==> config.mk <==
export PLATFORM = asap7
export DESIGN_NAME = lm07_read_sequencer
export DESIGN_NICKNAME = d
export VERILOG_FILES = /design/src/rtl/lm07_read_sequencer.sv
export SDC_FILE = /design/constraint.sdc
export NUM_CORES = 1
export LEC_CHECK = 0
export ABC_AREA = 1
export BUFFER_PORTS_ARGS = -buffer_cell BUFx4_ASAP7_75t_R
export CORE_MARGIN = 1
export CORE_UTILIZATION = 45
export CORNER = TC
export DETAILED_ROUTE_END_ITERATION = 6
export GPL_TIMING_DRIVEN = 0
export PLACE_DENSITY = 0.71
export REMOVE_ABC_BUFFERS = 1
export SETUP_SLACK_MARGIN = 30.0
export SLEW_MARGIN = 5
export SYNTH_ARGS = -nofsm -noshare
export SYNTH_HDL_FRONTEND = slang
export SYNTH_SLANG_ARGS = --single-unit
==> constraint.sdc <==
# times in ps, capacitances in fF
create_clock -name clk -period 264 [get_ports clk]
set_input_delay 39.6 -clock clk [delete_from_list [all_inputs] [get_ports clk]]
set_output_delay 39.6 -clock clk [all_outputs]
set_load 3 [all_outputs]
==> src/rtl/lm07_read_sequencer.sv <==
// SPI read master for LM07/LM70-family temperature sensors: on-demand or periodic 16-bit reads.
// Optional threshold alarm with hysteresis when LM07_ALARM_EN is defined.
module lm07_read_sequencer #(
    parameter int unsigned CLK_DIV     = 2,
    parameter int unsigned NBITS       = 16,
    parameter int unsigned CS_HOLD     = 4,
    parameter int unsigned POLL_PERIOD = 1024
) (
    input  logic              clk,
    input  logic              rst_n,
    input  logic              ena,
    input  logic              start,
    input  logic              auto_en,
    input  logic              sio,
`ifdef LM07_ALARM_EN
    input  logic signed [8:0] thr_hi,
    input  logic signed [8:0] thr_lo,
    output logic              alarm,
`endif
    output logic              cs_n,
    output logic              sck,
    output logic              busy,
    output logic [15:0]       temp_raw,
    output logic [8:0]        temp_deg,
    output logic              temp_valid
);

    localparam int unsigned CntMax = (CLK_DIV > CS_HOLD) ? CLK_DIV : CS_HOLD;
    localparam int unsigned CntW   = $clog2(CntMax + 1);
    localparam int unsigned BitW   = (NBITS > 1) ? $clog2(NBITS) : 1;
    localparam int unsigned PollW  = $clog2(POLL_PERIOD);

    localparam logic [CntW-1:0]  DivLast  = CntW'(CLK_DIV - 1);
    localparam logic [CntW-1:0]  HoldLast = CntW'(CS_HOLD - 1);
    localparam logic [BitW-1:0]  BitLast  = BitW'(NBITS - 1);
    localparam logic [PollW-1:0] PollLast = PollW'(POLL_PERIOD - 1);

    typedef enum logic [1:0] {StIdle, StSetup, StShift, StHold} state_e;

    state_e           state_q, state_d;
    logic [CntW-1:0]  cnt_q, cnt_d;
    logic [BitW-1:0]  bit_q, bit_d;
    logic             sck_q, sck_d;
    logic             cs_n_q, cs_n_d;
    logic             busy_q, busy_d;
    logic [15:0]      shift_q, shift_d;
    logic [15:0]      raw_q, raw_d;
    logic             valid_q, valid_d;
    logic             pending_q, pending_d;
    logic [PollW-1:0] poll_cnt_q, poll_cnt_d;
    logic             poll_hit_q, poll_hit_d;
    logic             req, accept;
`ifdef LM07_ALARM_EN
    logic             alarm_q, alarm_d;
    logic signed [8:0] deg_new;
`endif

    always_comb begin
        state_d    = state_q;
        cnt_d      = cnt_q;
        bit_d      = bit_q;
        sck_d      = sck_q;
        cs_n_d     = cs_n_q;
        busy_d     = busy_q;
        shift_d    = shift_q;
        raw_d      = raw_q;
        valid_d    = 1'b0;
        req        = start | poll_hit_q | pending_q;
        accept     = 1'b0;

        case (state_q)
            StIdle: begin
                if (ena && req) begin
                    accept  = 1'b1;
                    state_d = StSetup;
                    cs_n_d  = 1'b0;
                    busy_d  = 1'b1;
                    cnt_d   = '0;
                    bit_d   = '0;
                    shift_d = '0;
                end
            end
            StSetup: begin
                if (cnt_q == DivLast) begin
                    state_d = StShift;
                    cnt_d   = '0;
                end else begin
                    cnt_d = cnt_q + CntW'(1);
                end
            end
            StShift: begin
                if (cnt_q == DivLast) begin
                    cnt_d = '0;
                    if (!sck_q) begin
                        // Sample on the rising sck edge; sensor changed sio on the previous fall.
                        sck_d   = 1'b1;
                        shift_d = {shift_q[14:0], sio};
                    end else begin
                        sck_d = 1'b0;
                        if (bit_q == BitLast) begin
                            cs_n_d  = 1'b1;
                            raw_d   = shift_q;
                            valid_d = 1'b1;
                            state_d = StHold;
                        end else begin
                            bit_d = bit_q + BitW'(1);
                        end
                    end
                end else begin
                    cnt_d = cnt_q + CntW'(1);
                end
            end
            StHold: begin
                if (cnt_q == HoldLast) begin
                    state_d = StIdle;
                    busy_d  = 1'b0;
                end else begin
                    cnt_d = cnt_q + CntW'(1);
                end
            end
            default: begin
                state_d = StIdle;
            end
        endcase

        // Any request not taken this cycle (busy or disabled) is remembered, one deep.
        pending_d = accept ? 1'b0 : (pending_q | start | poll_hit_q);

        poll_hit_d = auto_en & ~busy_q & (poll_cnt_q == PollLast);
        if (!auto_en || valid_d) begin
            poll_cnt_d = '0;
        end else if (!busy_q) begin
            poll_cnt_d = (poll_cnt_q == PollLast) ? '0 : poll_cnt_q + PollW'(1);
        end else begin
            poll_cnt_d = poll_cnt_q;
        end
    end

`ifdef LM07_ALARM_EN
    always_comb begin
        deg_new = $signed(shift_q[15:7]);
        alarm_d = alarm_q;
        if (valid_d) begin
            if (deg_new >= thr_hi) begin
                alarm_d = 1'b1;
            end else if (deg_new < thr_lo) begin
                alarm_d = 1'b0;
            end
        end
    end

    always_ff @(posedge clk or negedge rst_n) begin
        if (!rst_n) begin
            alarm_q <= 1'b0;
        end else begin
            alarm_q <= alarm_d;
        end
    end

    assign alarm = alarm_q;
`endif

    always_ff @(posedge clk or negedge rst_n) begin
        if (!rst_n) begin
            state_q    <= StIdle;
            cnt_q      <= '0;
            bit_q      <= '0;
            sck_q      <= 1'b0;
            cs_n_q     <= 1'b1;
            busy_q     <= 1'b0;
            shift_q    <= '0;
            raw_q      <= '0;
            valid_q    <= 1'b0;
            pending_q  <= 1'b0;
            poll_cnt_q <= '0;
            poll_hit_q <= 1'b0;
        end else begin
            state_q    <= state_d;
            cnt_q      <= cnt_d;
            bit_q      <= bit_d;
            sck_q      <= sck_d;
            cs_n_q     <= cs_n_d;
            busy_q     <= busy_d;
            shift_q    <= shift_d;
            raw_q      <= raw_d;
            valid_q    <= valid_d;
            pending_q  <= pending_d;
            poll_cnt_q <= poll_cnt_d;
            poll_hit_q <= poll_hit_d;
        end
    end

    assign cs_n       = cs_n_q;
    assign sck        = sck_q;
    assign busy       = busy_q;
    assign temp_raw   = raw_q;
    assign temp_deg   = raw_q[15:7];
    assign temp_valid = valid_q;

endmodule

==> results of run 1 <==
cell families after synthesis:
kind of cell	after synthesis
DFF	57
xor gates and xnor gates	3
and+or+nand+nor	103
other	1
AOI/OAI and AO/OA	64
buffers and inverters	64
critical path, stage by stage, from the launching register on:
cell	delay [ps]
DFFASRHQNx1	83
INVx4	17
NOR2x2	16
NAND2x2	18
NOR2x2	17
BUFx6f	23
NAND2x2	15
BUFx6f	24
NOR2x2	10
AO21x1	24
layer usage:
metal / part of all wire / global-route usage
M5: 0.032 / 0.0245
M7: 0 / 0
M6: 0 / 0
M3: 0.51 / 0.142
M4: 0.071 / 0.0175
M2: 0.38 / 0.144
timing repair:
item,CTS,global route
pin swaps,17,18
resized for setup,23,10
hold endpoints to repair,0,2
cloned,3,0
setup buffers,30,5
hold buffers,0,1
endpoints found under the setup margin,51,53
path summary, 6_finish.rpt:
| check | from | to | slack, ps | cells after the start |
|---|---|---|---|---|
| min in group asynchronous | rst_n | cnt_q[2]$_DFFE_PN0P_ | 10 | 2 |
| worst max-delay path | state_q[0]$_DFFE_PN0P_ | temp_raw[4]$_DFFE_PN0P_ | 13 | 9 |
| max in group asynchronous | rst_n | cs_n$_DFFE_PN1P_ | 182 | 2 |
| worst min register to register | cs_n$_DFFE_PN1P_ | cs_n$_DFFE_PN1P_ | 55 | 1 |
| worst max register to register | state_q[0]$_DFFE_PN0P_ | temp_raw[4]$_DFFE_PN0P_ | 13 | 9 |
| worst min-delay path | start | pending_q$_DFF_PN0_ | 9 | 2 |
through the flow:
stage | std cells | hold WS [ps] | setup WS, ps
2_1_floorplan | 330 | 12.9 | -11.2
3_3_place_gp | 434 | 57.4 | -32.6
3_5_place_dp | 434 | 57.5 | -34.8
4_1_cts | 481 | 2.94 | 15.5
5_1_grt | 487 | 4.12 | 5.79
6_report | 487 | 9.44 | 13.3
cell usage in the layout, fill, tap and decap left out:
cell         Yosys  layout
AND3x1          11       9
AND2x2           8       7
OR2x2            2       2
NOR2x2           2       7
NAND3x2          1       1
OA22x2           1       1
OR4x1            2       2
OA21x2           2       2
INVx2            2       2
BUFx4f           1       2
BUFx3            1      21
AO21x1          25      25
BUFx4            0      33
NAND3x1          4       4
OR3x1           17      17
NAND2x2          3       4
BUFx10           0       2
OAI21x1         28      28
AND3x4           0       2
INVx4            1       2
AND2x4           0       1
BUFx2           12      10
NAND2x1         17      17
DFFASRHQNx1     57      57
NOR2x1          36      31
TIEHIx1          1      57
BUFx6f           2      15
BUFx8            0       2
XOR2x2           3       3
AOI21x1          8       8
INVx3            2       6
INVx1           41      37
final cells by class:
cell class	count	area [um2]	area share
sequential	57	21.6	0.390
inverter	46	2.26	0.0408
timing repair buffer	72	7.70	0.139
tie	57	2.49	0.0450
clock inverter	1	0.0875	0.00158
multi-input combinational	171	17.8	0.321
tap	70	2.04	0.0369
clock buffer	13	1.41	0.0255
registers in the layout, summed over array words and instances, names as in the netlist:
signal and count:
shift_q 16, temp_raw 16, poll_cnt_q 10, bit_q 4, cnt_q 3, state_q 2, busy 1, cs_n 1
pending_q 1, poll_hit_q 1, sck 1, temp_valid 1
power groups by stage:
stage	clock network (mW)	registers (mW)	logic, mW
after floorplan	0	0.328	0.271
after global placement	0	0.335	0.310
after detailed placement	0	0.335	0.312
after CTS	0.185	0.319	0.420
after global routing	0.192	0.324	0.467
final	0.183	0.320	0.449
==> flow_summary.ini, run 1 <==
[outcome]
status = finished clean

[clocking]
cts_root_buf = BUFx2
clk_latency_ps = 61
cts_htree_levels = 3
numClockSinks = 57
cts.clk_slew.worst_paths_ps = 28
cts_tree = done
cts_buffers = 9
cts_buffer_depth = 2

[power]
leakagePower_nw = 44.8
swShare = 0.416
p_seq_frac = 0.336
total_power_mw = 0.952
ir_drop_mv = 6.15
powerDensity_nw_per_um2 = 17200
p_comb_frac = 0.471
p_clk_frac = 0.192
p_int_mw = 0.556
switchingPower_mw = 0.396

[synthesis]
ys_ff_latch = 57
netlist_instances = 292
synth.most_common_cell = DFFASRHQNx1
synth_cell_types = 28
yosysSeqAreaShare = 0.506
synth_top_area_frac = 0.506
synth_top_area_cell = DFFASRHQNx1
avgSynthCellArea_um2 = 0.146
synthSimpleGateAreaFrac = 0.230
async_reset_ff_frac = 1.00
yosysWarningCount = 1
synth.cell_area_um2 = 42.7
synth_compound_area_frac = 0.158
synth-adder-area-share = 0
ys.flop_type = DFFASRHQNx1
synth_area_leaders = DFFASRHQNx1 51%, OAI21x1 7.6%, NOR2x1 7.4%, AO21x1 5.1%, INVx1 4.2%
yosys-top-cells-count = 57 x DFFASRHQNx1, 41 x INVx1, 36 x NOR2x1, 28 x OAI21x1, 25 x AO21x1
synthXorXnorAreaFrac = 0.0113
synth_comb_area_leader = simple AND/OR/NAND/NOR gates

[routing]
drt_pass1_iterations = 3
drc = 0
vias = 2833
drt_iter0_markers = 90
wl_m2_um = 271
routedWlPerCell_um = 1.47
wirelength_um = 715
dr_wl_m4_um = 51
routed_via_density = 5.82
final_antenna_net_count = 0
m3_length_um = 368

[worst_setup_path]
arrival_ps = 309
required_ps = 322
crit_path_max_fanout = 6
path_class = register to register
critPathLaunchType = register
end_kind = register

[timing]
setup_tns_ps = 0
slew-limit-headroom = 0.474
period_share = 0.950
fin_crit_ps = 251
setup_viol = 0
fin_skew_ps = 5.14
tightestPinTransition_ps = 168
rsz0062_at_grt = yes
max_freq_mhz = 3990
drv_slew = 0
report.final.hold_viol_count = 0

[grt]
track_usage = 0.0669
grt_pass1_vias = 2658
gr-total-overflow = 0
grt_first_pass_wirelength_um = 1190
grt_max_degree = 58

[die]
die_width_um = 11.7
initial_core_util = 0.468
core_um2 = 91.3
ioPinCount = 35
die_area_um2 = 138
num_rows = 35
die_h_um = 11.7

[run]
drv_cap = 0

[placement]
dpl_cell_area_um2 = 48.8
gp_congestion = 0.517
io_buffers = 34
hpwl_um = 425

[cells_and_area]
drive_gt1_frac = 0.300
diodes = 0
fin_util = 0.606
layout.nets = 420
fin_area_um2 = 55.4
area_growth_pct = 29.6
fill_cells = 487

[min_path]
hold_path.class = primary input to register
Power figures use the tool's default switching activity.
==> inputs of run 2 (changes only) <==
--- a/config.mk
+++ b/config.mk
@@ -5,14 +5,13 @@
 export SDC_FILE = /design/constraint.sdc
 export NUM_CORES = 1
 export LEC_CHECK = 0
-export ABC_AREA = 1
 export BUFFER_PORTS_ARGS = -buffer_cell BUFx4_ASAP7_75t_R
 export CORE_MARGIN = 1
 export CORE_UTILIZATION = 45
 export CORNER = TC
 export DETAILED_ROUTE_END_ITERATION = 6
 export GPL_TIMING_DRIVEN = 0
-export PLACE_DENSITY = 0.71
+export PLACE_DENSITY = 0.69
 export REMOVE_ABC_BUFFERS = 1
 export SETUP_SLACK_MARGIN = 30.0
 export SLEW_MARGIN = 5
==> constraint.sdc (replaced) <==
# times in ps, capacitances in fF
create_clock -name clk -period 250 [get_ports clk]
set_input_delay 37.5 -clock clk [delete_from_list [all_inputs] [get_ports clk]]
set_output_delay 37.5 -clock clk [all_outputs]
set_load 3 [all_outputs]
==> flow_summary.ini, run 2 <==
[synthesis]
ys_ff_latch = 57
yosysWarningCount = 1
ys.flop_type = DFFASRHQNx1
synth_top_area_frac = 0.515
synth_cell_types = 38
yosysSeqAreaShare = 0.515
synth_area_leaders = DFFASRHQNx1 51%, OAI22x1 5.6%, AND3x1 5.4%, AOI21x1 5.0%, INVx1 3.8%
avgSynthCellArea_um2 = 0.167
netlist_instances = 252
synth_top_area_cell = DFFASRHQNx1
yosys-top-cells-count = 57 x DFFASRHQNx1, 36 x INVx1, 26 x AND3x1, 18 x AOI21x1, 16 x OAI22x1
synth.most_common_cell = DFFASRHQNx1
synth.cell_area_um2 = 42.0
async_reset_ff_frac = 1.00

[power]
powerDensity_nw_per_um2 = 15900
leakagePower_nw = 52.1
ir_drop_mv = 4.84
total_power_mw = 0.940

[cells_and_area]
diodes = 0
fin_area_um2 = 58.9
multi_input_comb_area_um2 = 17.1
final_common_cell = BUFx3
final_cell_mix = 60 x BUFx3, 57 x DFFASRHQNx1, 57 x TIEHIx1, 33 x INVx1, 29 x BUFx4
layout.nets = 424
fill_cells = 450
area_growth_pct = 40.5
drive_gt1_frac = 0.411
seq_area_um2 = 21.6

[worst_setup_path]
path_class = register to register
crit_path_max_fanout = 4
arrival_ps = 308
critPathLaunchType = register
required_ps = 299
end_kind = register
rr_worst_depth = 7

[grt]
grt_max_degree = 58
gr-total-overflow = 0
grt_first_pass_wirelength_um = 1340
track_usage = 0.0771
grt_pass1_vias = 2751

[run]
drv_cap = 0

[timing]
slew-limit-headroom = 0.545
fin_skew_ps = 5.54
setup_viol = 20
tightestPinTransition_ps = 146
max_freq_mhz = 3850
report.final.hold_viol_count = 0
drv_slew = 0
fin_crit_ps = 259
fin_ws_ps = -9.47
setup_tns_ps = -121
period_share = 1.04
rsz0062_at_grt = yes
whs_ps = 4.67

[die]
num_rows = 35
die_h_um = 11.7
initial_core_util = 0.462
die_width_um = 11.7
core_um2 = 90.8
ioPinCount = 35
die_area_um2 = 136

[min_path]
hold_path.class = primary input to async pin

[clocking]
cts_root_buf = BUFx2
cts_tree = done
cts.clk_slew.worst_paths_ps = 32
cts_htree_levels = 3
clk_latency_ps = 63
numClockSinks = 57
cts_buffers = 9
cts_buffer_depth = 2

[routing]
dr_wl_m4_um = 95
routedWlPerCell_um = 1.73
drc = 0
drt_iter0_markers = 88
m3_length_um = 437
final_antenna_net_count = 0
vias = 3115
wirelength_um = 853
drt_pass1_iterations = 3
wl_m2_um = 297
routed.top_layer = M5
routed_via_density = 6.32

[placement]
hpwl_um = 440
io_buffers = 34
dpl_cell_area_um2 = 47.4
gp_congestion = 0.493

[outcome]
status = complete, but fails checks
failed_checks = setup timing
==> run 2: changes by cell type after synthesis, moves of 10 or more <==
| cell | previous run | this run |
|---|---|---|
| NOR2x1 | 36 | 3 |
| OAI21x1 | 28 | 7 |
| AO21x1 | 25 | 5 |
| OAI22x1 | 0 | 16 |
| AND3x1 | 11 | 26 |
| NAND2x1 | 17 | 3 |
| AOI21x1 | 8 | 18 |
| OR3x1 | 17 | 7 |
==> run 2: logic make-up (layout without fill, tap and decap cells) <==
kind of cell	after synthesis	in the layout	share of synthesized area
flip-flops	57	57	0.515
XOR/XNOR	7	7	0.0268
other	1	57	0.00104
buffers and inverters	61	174	0.103
AO/OA/AOI/OAI	62	62	0.200
AND/OR/NAND/NOR	64	66	0.155
==> run 2: layer usage <==
layer / GRT usage / up-vias
M1: - / 1145
M2: 0.174 / 1740
M3: 0.157 / 203
M4: 0.0231 / 27
M5: 0.0236 / 0
M6: 0 / 0
M7: 0 / -
==> run 2: final timing paths <==
path / from / end / slack (ps)
min in group clk: ena / pending_q$_DFF_PN0_ / 11
setup reg to reg: state_q[0]$_DFFE_PN0P_ / state_q[1]$_DFFE_PN0P_ / -9
setup / recovery: state_q[0]$_DFFE_PN0P_ / state_q[1]$_DFFE_PN0P_ / -9
max in group asynchronous: rst_n / cs_n$_DFFE_PN1P_ / 175
hold reg to reg: shift_q[15]$_DFFE_PN0P_ / shift_q[15]$_DFFE_PN0P_ / 54
hold / removal: rst_n / temp_raw[3]$_DFFE_PN0P_ / 5
==> run 2: layout make-up <==
class                   count  area share
well taps                  70      0.0346
flip-flops and latches     57       0.367
clock inverters             3     0.00420
multi-input cells         135       0.289
inverters                  39      0.0314
repair buffers            119       0.209
tie cells                  57      0.0423
clock buffers              13      0.0223
==> run 2: critical path, stage by stage (launching register included) <==
cell and delay, ps:
DFFASRHQNx1 66, BUFx3 28, BUFx6f 20, BUFx3 18
AND2x4 18, OR3x1 34, OR3x1 32, XNOR2x2 30
==> run 2: stage by stage <==
| step | instances | utilization | worst slack, ps |
|---|---|---|---|
| 2_1_floorplan | 286 | - | -63.0 |
| 3_3_place_gp | 390 | 0.522 | -92.2 |
| 3_5_place_dp | 390 | 0.522 | -93.6 |
| 4_1_cts | 465 | 0.619 | -5.02 |
| 5_1_grt | 493 | 0.649 | -14.9 |
| 6_report | 493 | 0.649 | -9.47 |
==> run 2: repair_timing <==
action / 4_1_cts / 5_1_grt
hold buffers: 3 / 0
setup endpoints to repair: 58 / 82
pin swaps: 32 / 26
resized for setup: 37 / 9
gates cloned: 6 / 0
endpoints found under the hold margin: 13 / 0
setup buffers: 50 / 28
==> run 2: where the power goes <==
part | total (mW) | leakage [nW] | internal, mW | switching [mW]
Clock | 0.198 | 1.82 | 0.0920 | 0.105
Combinational | 0.519 | 42.0 | 0.273 | 0.246
Sequential | 0.223 | 8.29 | 0.202 | 0.0212
Total | 0.940 | 52.1 | 0.567 | 0.372
==> inputs of run 3 (changes only) <==
--- a/config.mk
+++ b/config.mk
@@ -5,6 +5,7 @@
 export SDC_FILE = /design/constraint.sdc
 export NUM_CORES = 1
 export LEC_CHECK = 0
+export ABC_AREA = 1
 export BUFFER_PORTS_ARGS = -buffer_cell BUFx4_ASAP7_75t_R
 export CORE_MARGIN = 1
 export CORE_UTILIZATION = 45
==> flow_summary.ini, run 3 (same netlist as run 1, synthesis figures left out) <==
[die]
initial_core_util = 0.468
ioPinCount = 35
die_area_um2 = 138
die_h_um = 11.7
core_um2 = 91.3
die_width_um = 11.7
num_rows = 35

[worst_setup_path]
path_class = register to register
critPathLaunchType = register
rr_worst_depth = 8
end_kind = register
regToRegSetupSlack_ps = -3
r2r-start = state_q[0]$_DFFE_PN0P_
required_ps = 291
crit_path_max_fanout = 5
reg2reg_to = shift_q[3]$_DFFE_PN0P_
arrival_ps = 294

[cells_and_area]
layout.nets = 425
multi_input_comb_area_um2 = 18.1
drive_gt1_frac = 0.326
final_cell_mix = 57 x DFFASRHQNx1, 57 x TIEHIx1, 35 x INVx1, 32 x BUFx4
layout.cells.non_filler = 493
area_growth_pct = 31.0
seq_area_um2 = 21.6
fill_cells = 510
diodes = 0

[timing]
whs_ps = 4.61
rsz0062_at_grt = yes
fin_skew_ps = 5.22
max_freq_mhz = 3950
fin_crit_ps = 253
setup_viol = 24
report.final.hold_viol_count = 0
fin_ws_ps = -2.96
period_share = 1.01
slew-limit-headroom = 0.499
drv_slew = 0
tightestPinTransition_ps = 160

[routing]
final_antenna_net_count = 0
routed_via_density = 5.77
drt_iter0_markers = 78
vias = 2844
dr_wl_m4_um = 54
wirelength_um = 737
drt_pass1_iterations = 3
drc = 0
wl_m2_um = 272
m3_length_um = 385
routedWlPerCell_um = 1.49

[placement]
hpwl_um = 451
gp_congestion = 0.504
io_buffers = 34
placed_cells = 434

[outcome]
status = complete, but fails checks
failed_checks = setup timing

[grt]
gr-total-overflow = 0
track_usage = 0.0712
grt_first_pass_wirelength_um = 1250
grt_max_degree = 58
grt_pass1_vias = 2798

[power]
powerDensity_nw_per_um2 = 18400
ir_drop_mv = 5.57
leakagePower_nw = 45.1

[clocking]
cts.clk_slew.worst_paths_ps = 29
cts_htree_levels = 3
cts_buffers = 9
cts_buffer_depth = 2
cts_tree = done
cts_root_buf = BUFx2
numClockSinks = 57
clk_latency_ps = 62

[min_path]
hold_path.class = primary input to async pin

[run]
drv_cap = 0
## run 3: stage by stage
stage | instance area, um2 | power (mW) | util | setup WS [ps] | setup TNS (ps)
global route | 56.0 | 1.07 | 0.613 | -9.71 | -252
finish | 56.0 | 1.03 | 0.613 | -2.96 | -23.0
global placement | 48.8 | 0.682 | 0.534 | -49.4 | -1808
detailed placement | 48.8 | 0.687 | 0.534 | -50.1 | -1923
floorplan | 43.3 | 0.633 | - | -25.2 | -930
CTS | 54.8 | 0.999 | 0.600 | 4.54 | 0
## run 3: how the worst max path moves through the flow
stage                                       from  slack (ps)                  endpoint
final                     state_q[0]$_DFFE_PN0P_          -3    shift_q[3]$_DFFE_PN0P_
after global placement    state_q[0]$_DFFE_PN0P_         -49  temp_raw[10]$_DFFE_PN0P_
after CTS                 state_q[0]$_DFFE_PN0P_           5    shift_q[3]$_DFFE_PN0P_
after floorplan           state_q[0]$_DFFE_PN0P_         -25   temp_raw[0]$_DFFE_PN0P_
after detailed placement  state_q[0]$_DFFE_PN0P_         -50   temp_raw[3]$_DFFE_PN0P_
after global routing      state_q[0]$_DFFE_PN0P_         -10  temp_raw[15]$_DFFE_PN0P_
## run 3: area by class of cell
type | instances | share of cell area
multi-input cells | 171 | 0.324
clock buffers | 14 | 0.0260
flip-flops and latches | 57 | 0.386
clock inverters | 1 | 0.00156
well taps | 70 | 0.0365
tie cells | 57 | 0.0445
repair buffers | 77 | 0.141
inverters | 46 | 0.0404
## run 3: power by group
part / internal [mW] / switching, mW / total, mW / leakage [nW]
clock network: 0.0981 / 0.0970 / 0.195 / 1.81
registers: 0.273 / 0.0682 / 0.341 / 8.46
logic: 0.229 / 0.266 / 0.495 / 34.8
total: 0.600 / 0.431 / 1.03 / 45.1
## run 3: repair_timing
action / CTS / global route
hold buffers: 1 / 2
setup buffers: 33 / 6
pin swaps: 16 / 8
setup endpoints to repair: 56 / 60
gates cloned: 2 / 0
gates resized for setup: 21 / 12
endpoints found under the hold margin: 7 / 2
## run 3: per-layer routing
metal	vias up	share of wire	global-route usage
M7	-	0	0
M6	0	0	0
M5	0	0.033	0.0266
M4	31	0.073	0.0199
M3	124	0.52	0.155
M2	1577	0.37	0.147
M1	1112	-	-
## run 3: critical path: stages, from the launching register on
cell and delay, ps:
DFFASRHQNx1 83, INVx4 17, NOR2x2 17, BUFx6f 24, NAND2x2 12, INVx2 8
OA21x2 32, BUFx6f 25, OAI21x1 13
